--- config.mk ---
export PLATFORM = asap7
export DESIGN_NAME = nibble_serial_adder
export DESIGN_NICKNAME = d
export VERILOG_FILES = /design/src/rtl/nibble_serial_adder_pkg.sv /design/src/rtl/rca_4bit.sv /design/src/rtl/nibble_serial_adder.sv
export SDC_FILE = /design/constraint.sdc
export NUM_CORES = 1
export LEC_CHECK = 0
export BUFFER_PORTS_ARGS = -buffer_cell BUFx4_ASAP7_75t_R
export CAP_MARGIN = 20
export CORE_MARGIN = 1.2
export CORE_UTILIZATION = 58
export CORNER = TC
export DETAILED_ROUTE_END_ITERATION = 8
export MAX_ROUTING_LAYER = M5
export PLACE_DENSITY = 0.82
export SLEW_MARGIN = 40
export SYNTH_ARGS = -nofsm -noshare
export SYNTH_HDL_FRONTEND = slang
export SYNTH_SLANG_ARGS = --single-unit
--- constraint.sdc ---
# times in ps, capacitances in fF
create_clock -name clk -period 520 [get_ports clk]
set_input_delay 78 -clock clk [delete_from_list [all_inputs] [get_ports clk]]
set_output_delay 78 -clock clk [all_outputs]
set_load 1 [all_outputs]
--- src/rtl/nibble_serial_adder_pkg.sv ---
// Shared types and constants for the nibble-serial adder/subtractor.
package nibble_serial_adder_pkg;

    typedef enum logic [1:0] {
        IDLE = 2'd0,
        RUN  = 2'd1,
        DONE = 2'd2
    } state_t;

    localparam int unsigned NIB_W = 4;

    // Index register width for a given nibble count; never narrower than one bit.
    function automatic int unsigned idx_width(input int unsigned nib);
        return (nib > 1) ? $clog2(nib) : 1;
    endfunction

endpackage

--- src/rtl/rca_4bit.sv ---
// Existing 4-bit ripple-carry adder used as the shared nibble datapath.
module rca_4bit (
    input  logic [3:0] a,
    input  logic [3:0] b,
    input  logic       cin,
    output logic [3:0] sum,
    output logic       cout
);

    logic [4:0] c;

    assign c[0] = cin;

    for (genvar i = 0; i < 4; i++) begin : g_bit
        assign sum[i]   = a[i] ^ b[i] ^ c[i];
        assign c[i + 1] = (a[i] & b[i]) | (c[i] & (a[i] ^ b[i]));
    end

    assign cout = c[4];

endmodule

--- src/rtl/nibble_serial_adder.sv ---
// WIDTH-bit add/sub that steps operand nibbles through one rca_4bit,
// carrying between nibbles in a register; result published only when complete.
module nibble_serial_adder
    import nibble_serial_adder_pkg::*;
#(
    parameter int unsigned WIDTH = 16
) (
    input  logic             clk,
    input  logic             rst_n,
    input  logic             start,
    input  logic             sub,
    input  logic [WIDTH-1:0] a,
    input  logic [WIDTH-1:0] b,
    input  logic             cin,
    output logic             busy,
    output logic             done,
    output logic [WIDTH-1:0] sum,
    output logic             cout,
    output logic             overflow
);

    localparam int unsigned NIB   = WIDTH / NIB_W;
    localparam int unsigned IDX_W = idx_width(NIB);
    localparam logic [IDX_W-1:0] IDX_LAST = IDX_W'(NIB - 1);

    state_t             state;
    state_t             state_next;
    logic               busy_d;
    logic               done_d;

    logic [WIDTH-1:0]   a_lat;
    logic [WIDTH-1:0]   b_eff;
    logic [WIDTH-1:0]   acc;
    logic               c_reg;
    logic [IDX_W-1:0]   idx;

    logic [NIB_W-1:0]   nib_a;
    logic [NIB_W-1:0]   nib_b;
    logic [NIB_W-1:0]   nib_sum;
    logic               nib_cout;
    logic [WIDTH-1:0]   result;
    logic               last;

    // Current nibble selected by shifting the latched operands down by 4*idx.
    assign nib_a  = NIB_W'(a_lat >> {idx, 2'b00});
    assign nib_b  = NIB_W'(b_eff >> {idx, 2'b00});
    assign result = acc | (WIDTH'(nib_sum) << {idx, 2'b00});
    assign last   = (idx == IDX_LAST);

    rca_4bit u_rca (
        .a    (nib_a),
        .b    (nib_b),
        .cin  (c_reg),
        .sum  (nib_sum),
        .cout (nib_cout)
    );

    // State register.
    always_ff @(posedge clk or negedge rst_n) begin
        if (!rst_n) begin
            state <= IDLE;
        end else begin
            state <= state_next;
        end
    end

    // Next-state logic.
    always_comb begin
        state_next = state;
        unique case (state)
            IDLE:    if (start) state_next = RUN;
            RUN:     if (last)  state_next = DONE;
            DONE:    state_next = IDLE;
            default: state_next = IDLE;
        endcase
    end

    // Status outputs decoded from the upcoming state, then registered.
    always_comb begin
        busy_d = 1'b0;
        done_d = 1'b0;
        if (state_next == RUN)  busy_d = 1'b1;
        if (state_next == DONE) done_d = 1'b1;
    end

    // Operand capture, nibble accumulation and result publication.
    always_ff @(posedge clk or negedge rst_n) begin
        if (!rst_n) begin
            busy     <= 1'b0;
            done     <= 1'b0;
            a_lat    <= '0;
            b_eff    <= '0;
            acc      <= '0;
            c_reg    <= 1'b0;
            idx      <= '0;
            sum      <= '0;
            cout     <= 1'b0;
            overflow <= 1'b0;
        end else begin
            busy <= busy_d;
            done <= done_d;
            if (state == IDLE && start) begin
                a_lat <= a;
                b_eff <= sub ? ~b : b;
                c_reg <= sub | cin;
                acc   <= '0;
                idx   <= '0;
            end else if (state == RUN) begin
                acc   <= result;
                c_reg <= nib_cout;
                idx   <= last ? '0 : idx + IDX_W'(1);
                if (last) begin
                    sum      <= result;
                    cout     <= nib_cout;
                    overflow <= (a_lat[WIDTH-1] == b_eff[WIDTH-1]) &&
                                (result[WIDTH-1] != a_lat[WIDTH-1]);
                end
            end
        end
    end

endmodule

Word level (Yosys, flattened, before mapping)
Cells that the tools add are included. Widths: inputs -> output; s select.

Output and inout port bits: 20. Input port bits: 37. Register bits: 73.

Bitwise gates (word level): 24. Muxes and demuxes: 13. Reduce and logical (&&, ||, !) cells: 5. Eq/ne operators: 6. $add $sub $neg: 1. Shift operators: 3.

Operators by type and width (number): $mux 16 (3); $shr 16x4->4 (2); $not 16->16 (1); $or 16x16->16 (1); $shl 4x4->16 (1); $mux 2 (5); $and 1x1->1 (8); $xor 1x1->1 (8); $or 1x1->1 (5); $eq 2x1->1 const B (2); $eq 2x2->1 const B (2); $mux 1 (4); $pmux 2 s2 (1); $reduce_and 3->1 (1); $add 2x1->2 const B (1); $logic_and 1x1->1 (2); $logic_not 2->1 (1); $reduce_bool 2->1 (1); $eq 1x1->1 (1); $ne 1x1->1 (1); $not 1->1 (1).

Depth between registers and ports, before layout
Gate-level depths: netlist of the first run.

Depth after elaboration: 13. Depth in mapped cells: 14. Depth with buffers taken out: 13.

Cells and area by module
From an unflattened synthesis of the first run, not the netlist that was laid out.

Cell total of the unflattened synthesis: 360. Area, all modules: 54.106 um^2.

Modules (own cells, without submodules): nibble_serial_adder (cells each 348, instances 1, seq. area each 26.915 um^2, area an instance 52.707 um^2); rca_4bit (cells each 12, instances 1, seq. area each 0.000 um^2, area an instance 1.400 um^2).

Worst setup path after synthesis of the first run
OpenSTA, ideal clock, no wires.

Kind: register to register. Start point: register idx[1]. End point: register overflow. Setup time: 28.5 ps. Arrival time: 434.4 ps. Data required time: 491.5 ps. Path buffers: 2. Stages on the path, launching flop included: 15. Setup slack: 57.1 ps. Cell sequence: DFFASRHQNx1 -> BUFx6f -> BUFx2 -> OA211x2 -> INVx1 -> OA21x2 -> FAx1 -> FAx1 -> INVx1 -> FAx1 -> INVx1 -> FAx1 -> OA21x2 -> OR3x1 -> AOI22x1.

Longest elaborated chain between the ends: 13. Elaborated cells between the ends (all ways): 22. Those cells by class: eq/ne (2); shift (3); bitwise (15); reduce/logical (2).

RTL lines: start, declared (RTL line nibble_serial_adder.sv:35) `logic [IDX_W-1:0] idx;`; start signal, assigned (RTL line nibble_serial_adder.sv:111) `idx <= last ? '0 : idx + IDX_W'(1);`; $shr 16x4->4, on equally long branches (RTL line nibble_serial_adder.sv:45, nibble_serial_adder.sv:46); $xor 1x1->1 (RTL line rca_4bit.sv:16) `assign c[i + 1] = (a[i] & b[i]) | (c[i] & (a[i] ^ b[i]));`; $and 1x1->1 (RTL line rca_4bit.sv:16); $or 1x1->1 (RTL line rca_4bit.sv:16); $and 1x1->1 (RTL line rca_4bit.sv:16); $or 1x1->1 (RTL line rca_4bit.sv:16); $and 1x1->1 (RTL line rca_4bit.sv:16); $or 1x1->1 (RTL line rca_4bit.sv:16); $xor 1x1->1 (RTL line rca_4bit.sv:15) `assign sum[i] = a[i] ^ b[i] ^ c[i];`; $shl 4x4->16 (RTL line nibble_serial_adder.sv:47) `assign result = acc | (WIDTH'(nib_sum) << {idx, 2'b00});`; $or 16x16->16 (RTL line nibble_serial_adder.sv:47); $ne 1x1->1 (RTL line nibble_serial_adder.sv:116) `(result[WIDTH-1] != a_lat[WIDTH-1]);`; $logic_and 1x1->1 (RTL line nibble_serial_adder.sv:115) `overflow <= (a_lat[WIDTH-1] == b_eff[WIDTH-1]) &&`; end signal, assigned (RTL line nibble_serial_adder.sv:115); end, declared (RTL line nibble_serial_adder.sv:19) `output logic overflow`.

Parallel ways exist; a longest one is shown, timed or not. A chain may end at the register's enable or synchronous reset.

Worst setup path after layout of the first run
Ends and elaborated chain as after synthesis.

==> metrics.md, run 1 <==
| Metric | Value |
|---|---|
| Outcome | finished, final reports clean |
| Main area contributors after synthesis | DFFASRHQNx1, OA21x2, NAND2x1 |
| Gate power share | 53.1% |
| WL final | 864 microns |
| Setup TNS | 0 ps |
| Synth async-reset ratio | between 90% and 100% |
| Fraction of layout cells with a size suffix above 1 | about a third |
| M2 Routed Length | 316 microns |
| TritonCTS clock tree | done |
| Row cnt | 34 |
| Post-DP Area | 62.3 sq um |
| Hold Fails Final Rpt | 0 |
| Primary FF master, synth | DFFASRHQNx1 |
| Syn Inst Count | 347 |
| Worst Clk Skew | 6.49 ps |
| YS warnings | 1 |
| RSZ-0062 raised after global routing | no |
| Final core utilization | 73.0% |
| CP endpoint kind | flop |
| Switching part of the total | 39.3% |
| Cell Area, Synth | around 53 sq um |
| WL M4 | approximately 67 microns |
| Synth cell types | 28 |
| Total number of vias | 3,270 |
| Critical path data required time | roughly 560 ps |
| HPWL Detailed | 658 microns |
| Clock slew at reported path FFs | 39 ps |
| Setup-failing EPs final | 0 |
| PD cells | 14,300 nW/um^2 |
| Post-route clock period utilization | between 90% and 100% |
| Wire length of the first global-routing pass | around 1500 microns |
| Hold worst-path end | a_lat[6] |
| Port Buffer Count | 56 |
| Clock share of power | 10.1% |
| Crit path time final | 484 ps |
| Worst hold stages | 2 |
| Hold buffer count at CTS | 0 |
| Mapped Avg Cell Area | 0.153 sq um |
| WL M3 | between 400 and 500 microns |
| Worst-Margin Slew | about 180 ps |
| Core area | 87.2 sq um |
| IO Pins | 57 |
| CTS buffer count | 9 |
| Max Cap Viol | 0 |
| HP Start | a[6] |
| Setup CP Type | flop to flop |
| Synth cell count leaders | DFFASRHQNx1, INVx1, NAND2x1 |
| Pwr Total | between 0.0009 and 0.001 W |
| Grt total ovfl | 0 |
| Nets@finish | 512 |
| Post-route ant nets | 0 |
| Global Route Usage Sum | 10.3% |
| Worst EP arrival | 528 ps |
| Cell taking the most area after synthesis | DFFASRHQNx1 |
| DIE AREA | 143 sq um |
| Min-delay worst type | input pin to flop |
| Initial core utilization | about 61% |
| Clock Path Buffers | 2 |
| H-tree levels | 3 |
| PostCTS Resize Cnt | 0 |
| Fmax achieved | 2060 MHz |
| Leakage | 42.1 nW |
| Seq cells post-synth | 71 |
| FF-to-FF setup slack | between 30 and 40 ps |
| Internal power | 0.000554 W |
| Synth top area share | about 51% |
| Design area | 63.7 sq um |
| DIE WIDTH | 12.0 microns |
| 1st-pass router iterations | 4 |
| Crit path max fanout | 12 |
| Worst vdd ir | 4.85 mV |
| CP Launch Type | flop |
| Sequential Power Share | 36.7% |
| Final RePlAce weighted congestion | 0.605 |
| Post-synthesis sequential area ratio | 50.8% |
| R2r startpoint | idx[1] |
| Most common cell in the netlist | DFFASRHQNx1 |
| FF/Latch Area | 26.9 sq um |
| Starting DRT DRC Count | 99 |
| Switching power | around 0.00036 W |
| Relative slew margins | 45.2% |
| R2r worst-path depth | 12 |
| Area Growth Syn to Fin | 20.2% |
| RR Endpoint | overflow |
| Detailed-route DRC error count | 0 |
| Setup bufs post-CTS | 0 |
| Vias in the first global route | about 3,200 |
| Diode count | 0 |
| Sink Count | 71 |
| Die height | 12.0 microns |
| Final max-slew violation count | 0 |
| Clock Latency Late Sink | 65 ps |
| CTS Root Cell | BUFx2 |
| Vias per Instance | roughly 6 |
| DR WL/cell | 1.59 microns |
| Pin count of the biggest net entering global routing | 72 |
| Layout fillers | between 400 and 500 |
| Area of the multi-input gates | 21.4 sq um |
==> layout by cell type, fill, tap and decap left out, types with 2 or more instances in the layout <==
master       netlist  layout
TIEHIx1            1      71
INVx3              0       3
AND3x1             4       4
OR3x1              7       7
BUFx3              5       4
OA21x2            38      38
OAI22x1           10      10
AOI21x1            3       3
AO32x1             4       4
OA211x2            9       9
INVx1             45      45
NAND2x1           41      41
NOR2x1            21      21
FAx1               4       4
BUFx2             10       9
XNOR2x2            7       7
DFFASRHQNx1       71      71
INVx2              2       2
AO21x1            34      34
BUFx6f             2       3
BUFx4              0      56
AND2x2            11      11
XOR2x2             9       9
INVx5              0       3
==> power groups by stage <==
stage	Clock, W	Sequential, W	Combinational, W
after detailed placement	0	0.000342	0.000485
after global routing	0.0000984	0.000340	0.000510
after CTS	0.0000935	0.000336	0.000486
final	0.0000927	0.000335	0.000485
after global placement	0	0.000341	0.000475
after floorplan	0	0.000325	0.000424
==> worst max-delay path by stage <==
stage / from / endpoint / slack [ps] / cells after the start
final: idx[1] / overflow / 36 / 12
after global routing: idx[0] / overflow / 13 / 11
after CTS: idx[1] / overflow / 36 / 12
after detailed placement: idx[1] / overflow / 41 / 12
after global placement: idx[1] / overflow / 52 / 12
after floorplan: idx[1] / overflow / 57 / 14
==> routing by layer <==
metal / GRT usage (%) / part of all wire, % / vias up
M7: - / 0 / -
M6: - / 0 / 0
M5: 3.16 / 5.0 / 0
M4: 1.69 / 7.8 / 39
M3: 16.1 / 50 / 171
M2: 17.8 / 37 / 1777
M1: - / - / 1283
==> kinds of logic after synthesis <==
logic type,after synthesis,share of synthesized area [%]
buffers and inverters,69,8.67
DFF,71,50.8
xor gates and xnor gates,16,4.84
other,1,0.0826
and+or+nand+nor,87,14.6
adders and majority gates,4,1.54
AOI/OAI and AO/OA,99,19.5
==> worst max-delay path, cell delays in order (launching register included) <==
cell	delay (ps)
DFFASRHQNx1	106
BUFx3	43
NAND2x1	10
OA211x2	35
AO21x1	29
FAx1	24
INVx1	19
FAx1	24
INVx1	19
FAx1	65
OA21x2	39
OR3x1	33
AOI22x1	15
==> area by class of cell <==
type,count,area share (%)
tie,71,4.88
clock inverter,6,0.825
multi-input combinational,206,33.6
sequential,71,42.3
clock buffer,10,1.35
tap,68,3.11
inverter,48,3.50
timing repair buffer,64,10.4
==> through the flow <==
stage	hold WS [ps]	cells	setup slack, ps
finish	32.3	544	35.5
CTS	31.6	544	35.7
global placement	56.0	525	51.8
detailed placement	56.4	528	40.7
floorplan	54.2	417	57.1
global route	27.3	544	12.7
No activity file was read; power rests on OpenSTA's default activity.
==> run 2, diff against run 1 <==
CORE_MARGIN = not set   (was 1.2)
CTS_CLUSTER_DIAMETER = 50   (was not set)
==> run 2 against run 1 <==
  * Largest power group unchanged
  * Global-route usage grew 0.73 points
  * First-iteration DRC count grew 9.1%
  * Combinational power is essentially flat
  * Sequential cell count is the same
  * Critical path depth is the same
  * Sequential share of layout area shrank 0.34 points
  * Worst setup slack gained 2.4 ps
  * Design area grew 0.80%
  * Clock skew grew 0.20 ps
  * Maximum frequency grew 0.50%
  * Sequential power is essentially flat
  * Power grew 1.2%
==> metrics.md, run 2 (synthesis results as in run 1) <==
| Metric | Value |
|---|---|
| Outcome | finished, final reports clean |
| RSZ-0062 raised after global routing | no |
| Sink Count | 71 (unchanged) |
| Crit path max fanout | 17 (+5) |
| Post-route ant nets | 0 (unchanged) |
| PD cells | 14,400 nW/um^2 (+0.40%) |
| Total number of vias | 3,292 (+0.67%) |
| TritonCTS clock tree | done |
| Post-route clock period utilization | 92.7% (-0.46 points) |
| Initial core utilization | 59.0% (-1.7 points) |
| 1st-pass router iterations | 4 (unchanged) |
| Clock slew at reported path FFs | 38 ps (about the same) |
| Fraction of layout cells with a size suffix above 1 | 33.4% (unchanged) |
| Hold Fails Final Rpt | 0 (unchanged) |
| CP endpoint kind | flop |
| Min-delay worst type | input pin to async pin |
| CTS Root Cell | BUFx2 |
| Setup bufs post-CTS | 0 (unchanged) |
| H-tree levels | 3 (unchanged) |
| Global Route Usage Sum | 11.0% (+0.73 points) |
| Highest-count cells in the layout ignoring fill and taps | DFFASRHQNx1, TIEHIx1, BUFx4, INVx1, NAND2x1 |
| Worst-Margin Slew | 191 ps (+16.1 ps) |
| HPWL Detailed | 666 microns (+1.2%) |
| Leakage | 42.6 nW (+1.2%) |
| Relative slew margins | 40.2% (-5.0 points) |
| Final max-slew violation count | 0 (unchanged) |
| Vias in the first global route | 3,179 (-0.19%) |
| Row cnt | 35 (+2.9%) |
| Pin count of the biggest net entering global routing | 72 (unchanged) |
| DR WL/cell | 1.59 microns (+0.33%) |
| Diode count | 0 (unchanged) |
| Nets@finish | 512 (unchanged) |
| Clock Path Buffers | 2 (unchanged) |
| Final core utilization | 71.4% (-1.5 points) |
| Layout fillers | 445 (-5.9%) |
| DIE WIDTH | 11.6 microns (-3.3%) |
| PostCTS Resize Cnt | 0 (unchanged) |
| Area Growth Syn to Fin | 21.1% |
| Max Cap Viol | 0 (unchanged) |
| Port Buffer Count | 56 (unchanged) |
| Detailed-route DRC error count | 0 (unchanged) |
| Setup CP Type | flop to flop |
| DIE AREA | 134 sq um (-6.6%) |
| Die height | 11.6 microns (-3.3%) |
| Worst EP arrival | 527 ps (-2 ps) |
| Crit path time final | 482 ps (-2.41 ps) |
| Critical path data required time | 565 ps (about the same) |
| Setup-failing EPs final | 0 (unchanged) |
| Wire length of the first global-routing pass | 1480 microns (+0.75%) |
| Worst vdd ir | 5.29 mV (+9.0%) |
| Worst Clk Skew | 6.69 ps (+0.202 ps) |
| WL final | 870 microns (+0.69%) |
| Fmax achieved | 2070 MHz (+0.50%) |
| CP Launch Type | flop |
| CTS buffer count | 9 (unchanged) |
| Vias per Instance | 6.03 (+0.30%) |
| Setup TNS | 0 ps (unchanged) |
| Clock Latency Late Sink | 66 ps (about the same) |
| Hold buffer count at CTS | 0 (unchanged) |
| Pwr Total | 0.000925 W (+1.2%) |
| Grt total ovfl | 0 (unchanged) |
| Final RePlAce weighted congestion | 0.610 (+0.71%) |
| Core area | 89.8 sq um (+2.9%) |
| Starting DRT DRC Count | 108 (+9.1%) |
| IO Pins | 57 (unchanged) |
-- run 2: cell type report --
type | count | area, sq um | share of cell area [%]
sequential | 71 | 26.9 | 41.9
multi-input combinational | 206 | 21.4 | 33.4
timing repair buffer | 64 | 6.59 | 10.3
tie | 71 | 3.11 | 4.84
inverter | 48 | 2.23 | 3.48
tap | 70 | 2.04 | 3.18
clock buffer | 12 | 1.27 | 1.98
clock inverter | 4 | 0.598 | 0.932
-- run 2: path summary, 6_finish.rpt --
path | startpoint | end | slack, ps | cells past startpoint
min in group clk | a[10] | a_lat[10] | 32 | 2
max in group asynchronous | rst_n | b_eff[13] | 430 | 1
worst min register to register | acc[13] | acc[13] | 55 | 1
worst max-delay path | idx[1] | overflow | 38 | 12
worst max register to register | idx[1] | overflow | 38 | 12
worst min-delay path | rst_n | acc[2] | 31 | 1
-- run 2: metrics by stage --
| stage | std cells | setup WS [ps] | area [sq um] | hold slack [ps] |
|---|---|---|---|---|
| final | 546 | 37.9 | 64.2 | 31.1 |
| after global routing | 546 | 21.0 | 64.2 | 25.6 |
| after CTS | 546 | 36.6 | 64.2 | 30.3 |
| after detailed placement | 530 | 43.3 | 62.3 | 56.4 |
| after global placement | 527 | 52.4 | 61.9 | 56.1 |
| after floorplan | 417 | 57.1 | 56.0 | 54.2 |
-- run 2: worst max-delay path, cell delays in order, from the launching register on --
cell         delay, ps
DFFASRHQNx1         97
BUFx3               51
NAND2x1             12
OA211x2             36
AO21x1              28
FAx1                24
INVx1               19
FAx1                24
INVx1               18
FAx1                62
OA21x2              39
OR3x1               33
AOI22x1             16
-- run 2: routing by layer --
layer  wire (microns)  share of wire (%)  vias to the layer above  global-route usage, %
M3                439                 50                      191                   16.9
M4                 68                7.8                       37                   1.87
M7                  0                  0                        -                      -
M1                  -                  -                     1283                      -
M6                  0                  0                        0                      -
M2                321                 37                     1781                   19.4
M5                 40                4.6                        0                   3.45
-- run 2: report_power, final --
part / leakage (nW) / switching (W) / internal (W)
registers: 12.8 / 0.0000563 / 0.000278
clock network: 2.01 / 0.0000605 / 0.0000459
logic: 27.9 / 0.000241 / 0.000243
total: 42.6 / 0.000358 / 0.000567
==> run 3, diff against run 2 <==
CORE_UTILIZATION = 52   (was 58)
PLACE_DENSITY = 0.78   (was 0.82)
clock period = 411 ps   (was 520 ps; I/O delays follow)
==> run 3 against run 2 <==
  * The run now ends with setup timing unresolved
  * Clock-buffer cell count is 3 lower
  * Clock skew is 0.067 ps lower
  * Maximum frequency is 8.9% higher
  * Critical endpoint unchanged
  * Highest routed layer unchanged
==> metrics.md, run 3 (synthesis results as in run 1) <==
| Metric | Value |
|---|---|
| Outcome | finished with violations |
| Failing checks | setup timing |
| Fmax achieved | 2260 MHz (+8.9%) |
| Setup-failing EPs final | 6 (+6) |
| Worst Setup Slack, final | -31.7 ps (-69.6 ps) |
| Relative slew margins | 46.0% (+5.8 points) |
| Grt total ovfl | 0 (unchanged) |
| Nets@finish | 529 (+3.3%) |
| Wire length of the first global-routing pass | 1550 microns (+5.0%) |
| CTS Root Cell | BUFx2 |
| WL final | 920 microns (+5.7%) |
| IO Pins | 57 (unchanged) |
| Post-route ant nets | 0 (unchanged) |
| Hold buffer count at CTS | 0 (unchanged) |
| 1st-pass router iterations | 4 (unchanged) |
| Clock Path Buffers | 2 (unchanged) |
| Clock slew at reported path FFs | 38 ps (about the same) |
| Hold Fails Final Rpt | 0 (unchanged) |
| Design area | 65.3 sq um (+1.7%) |
| Core area | 100 sq um (+12%) |
| Fraction of layout cells with a size suffix above 1 | 35.7% (+2.3 points) |
| Max Cap Viol | 0 (unchanged) |
| Vias in the first global route | 3,285 (+3.3%) |
| Highest-count cells in the layout ignoring fill and taps | DFFASRHQNx1, TIEHIx1, BUFx4, INVx1, NAND2x1 |
| Min-delay worst type | input pin to flop |
| M2 Routed Length | 340 microns (+5.9%) |
| Clock Latency Late Sink | 68 ps (+2 ps) |
| WL M4 | 59 microns (-13%) |
| TritonCTS clock tree | done |
| Total number of vias | 3,397 (+3.2%) |
| Row cnt | 37 (+5.7%) |
| Port Buffer Count | 56 (unchanged) |
| Post-route clock period utilization | 108% (+15 points) |
| DIE AREA | 146 sq um (+9.5%) |
| Worst vdd ir | 8.50 mV (+61%) |
| Final RePlAce weighted congestion | 0.602 (-1.3%) |
| Area Growth Syn to Fin | 23.3% |
| H-tree levels | 3 (unchanged) |
| Worst-Margin Slew | 173 ps (-18.6 ps) |
| Final max-slew violation count | 0 (unchanged) |
| Global Route Usage Sum | 10.8% (-0.27 points) |
| Final core utilization | 65.1% (-6.4 points) |
| Starting DRT DRC Count | 97 (-10%) |
| Vias per Instance | 5.99 (-0.63%) |
| CTS buffer count | 9 (unchanged) |
| Worst Clk Skew | 6.62 ps (-0.0670 ps) |
| Crit path time final | 443 ps (-39.4 ps) |
| DR WL/cell | 1.62 microns (+1.8%) |
| Post-DP Area | 63.5 sq um (+1.9%) |
| Pin count of the biggest net entering global routing | 72 (unchanged) |
| Setup CP Type | flop to flop |
| CP Launch Type | flop |
| WL M3 | 477 microns (+8.7%) |
| Dpl ws | -52.8 ps (-96.1 ps) |
| Critical path data required time | 458 ps (-106 ps) |
| CP endpoint kind | flop |
| Post-placement cell count | 547 (+3.2%) |
| Die height | 12.1 microns (+4.6%) |
| Initial core utilization | 52.8% (-6.2 points) |
| HPWL Detailed | 693 microns (+4.1%) |
| Detailed-route DRC error count | 0 (unchanged) |
| RSZ-0062 raised after global routing | yes |
| PD cells | 18,400 nW/um^2 (+28%) |
| Diode count | 0 (unchanged) |
| Crit path max fanout | 9 (-8) |
| Worst EP arrival | 490 ps (-37 ps) |
| Sink Count | 71 (unchanged) |
| Layout Cells excl Fill | 567 (+3.8%) |
| Leakage | 44.2 nW (+3.7%) |
| DIE WIDTH | 12.1 microns (+4.6%) |
-- run 3: changes by cell type in the layout (fill, tap and decap cells not counted) --
| cell | delta |
|---|---|
| INVx3 | +2 |
| CKINVDCx5p33 | -1 |
| INVx4 | +3 |
| BUFx10 | -3 |
| BUFx4f | +1 |
| BUFx3 | +14 |
| INVx5 | -1 |
| BUFx6f | +2 |
-- run 3: path summary, 6_finish.rpt --
path | start | to | slack [ps] | depth (start not counted)
max | idx[1] | overflow | -32 | 14
min | a[6] | a_lat[6] | 14 | 2
max reg2reg | idx[1] | overflow | -32 | 14
min reg2reg | acc[14] | acc[14] | 55 | 1
max in group asynchronous | rst_n | b_eff[12] | 345 | 1
min in group asynchronous | rst_n | sum[13] | 17 | 1
-- run 3: power breakdown --
part	switching (W)	total (W)	internal, W	leakage (nW)
Sequential	0.0000663	0.000418	0.000351	12.8
Clock	0.0000800	0.000110	0.0000298	1.28
Combinational	0.000321	0.000674	0.000352	30.2
Total	0.000468	0.00120	0.000733	44.2
-- run 3: worst max-delay path, stage by stage (launching register included) --
cell and delay [ps]:
DFFASRHQNx1 65, BUFx6f 24, NAND2x1 9, OA211x2 35, INVx1 9, OA21x2 24, FAx1 25, FAx1 28
INVx1 18, FAx1 23, INVx1 18, FAx1 58, OA21x2 38, OR3x1 31, AOI22x1 15
-- run 3: cell type report --
| class | instances | area, sq um |
|---|---|---|
| flip-flops and latches | 71 | 26.9 |
| inverters | 48 | 2.23 |
| clock buffers | 9 | 0.656 |
| repair buffers | 81 | 8.22 |
| well taps | 74 | 2.16 |
| fillers | 568 | 35.1 |
| multi-input cells | 206 | 21.4 |
| tie cells | 71 | 3.11 |
| clock inverters | 7 | 0.583 |
-- run 3: layer usage --
layer  part of all wire (%)  vias to the layer above  global-route usage, %
M1                        -                     1317                      -
M2                       37                     1876                   17.7
M3                       52                      162                   16.6
M4                      6.4                       42                   2.62
M5                      4.7                        0                   3.75
M6                        0                        0                      -
M7                        0                        -                      -
-- run 3: repair_timing --
| action | CTS | global route |
|---|---|---|
| resized for setup | 1 | 1 |
| cloned | 0 | 0 |
| endpoints found under the setup margin | 10 | 7 |
| setup buffers | 2 | 0 |
| pin swaps | 5 | 1 |
-- run 3: through the flow --
step	setup TNS, ps	total power, W	hold WS [ps]
global route	-249	0.00125	5.89
detailed placement	-292	0.00108	56.3
CTS	-179	0.00120	12.4
floorplan	-78.9	0.000953	40.5
finish	-155	0.00120	14.2
global placement	-229	0.00107	56.1
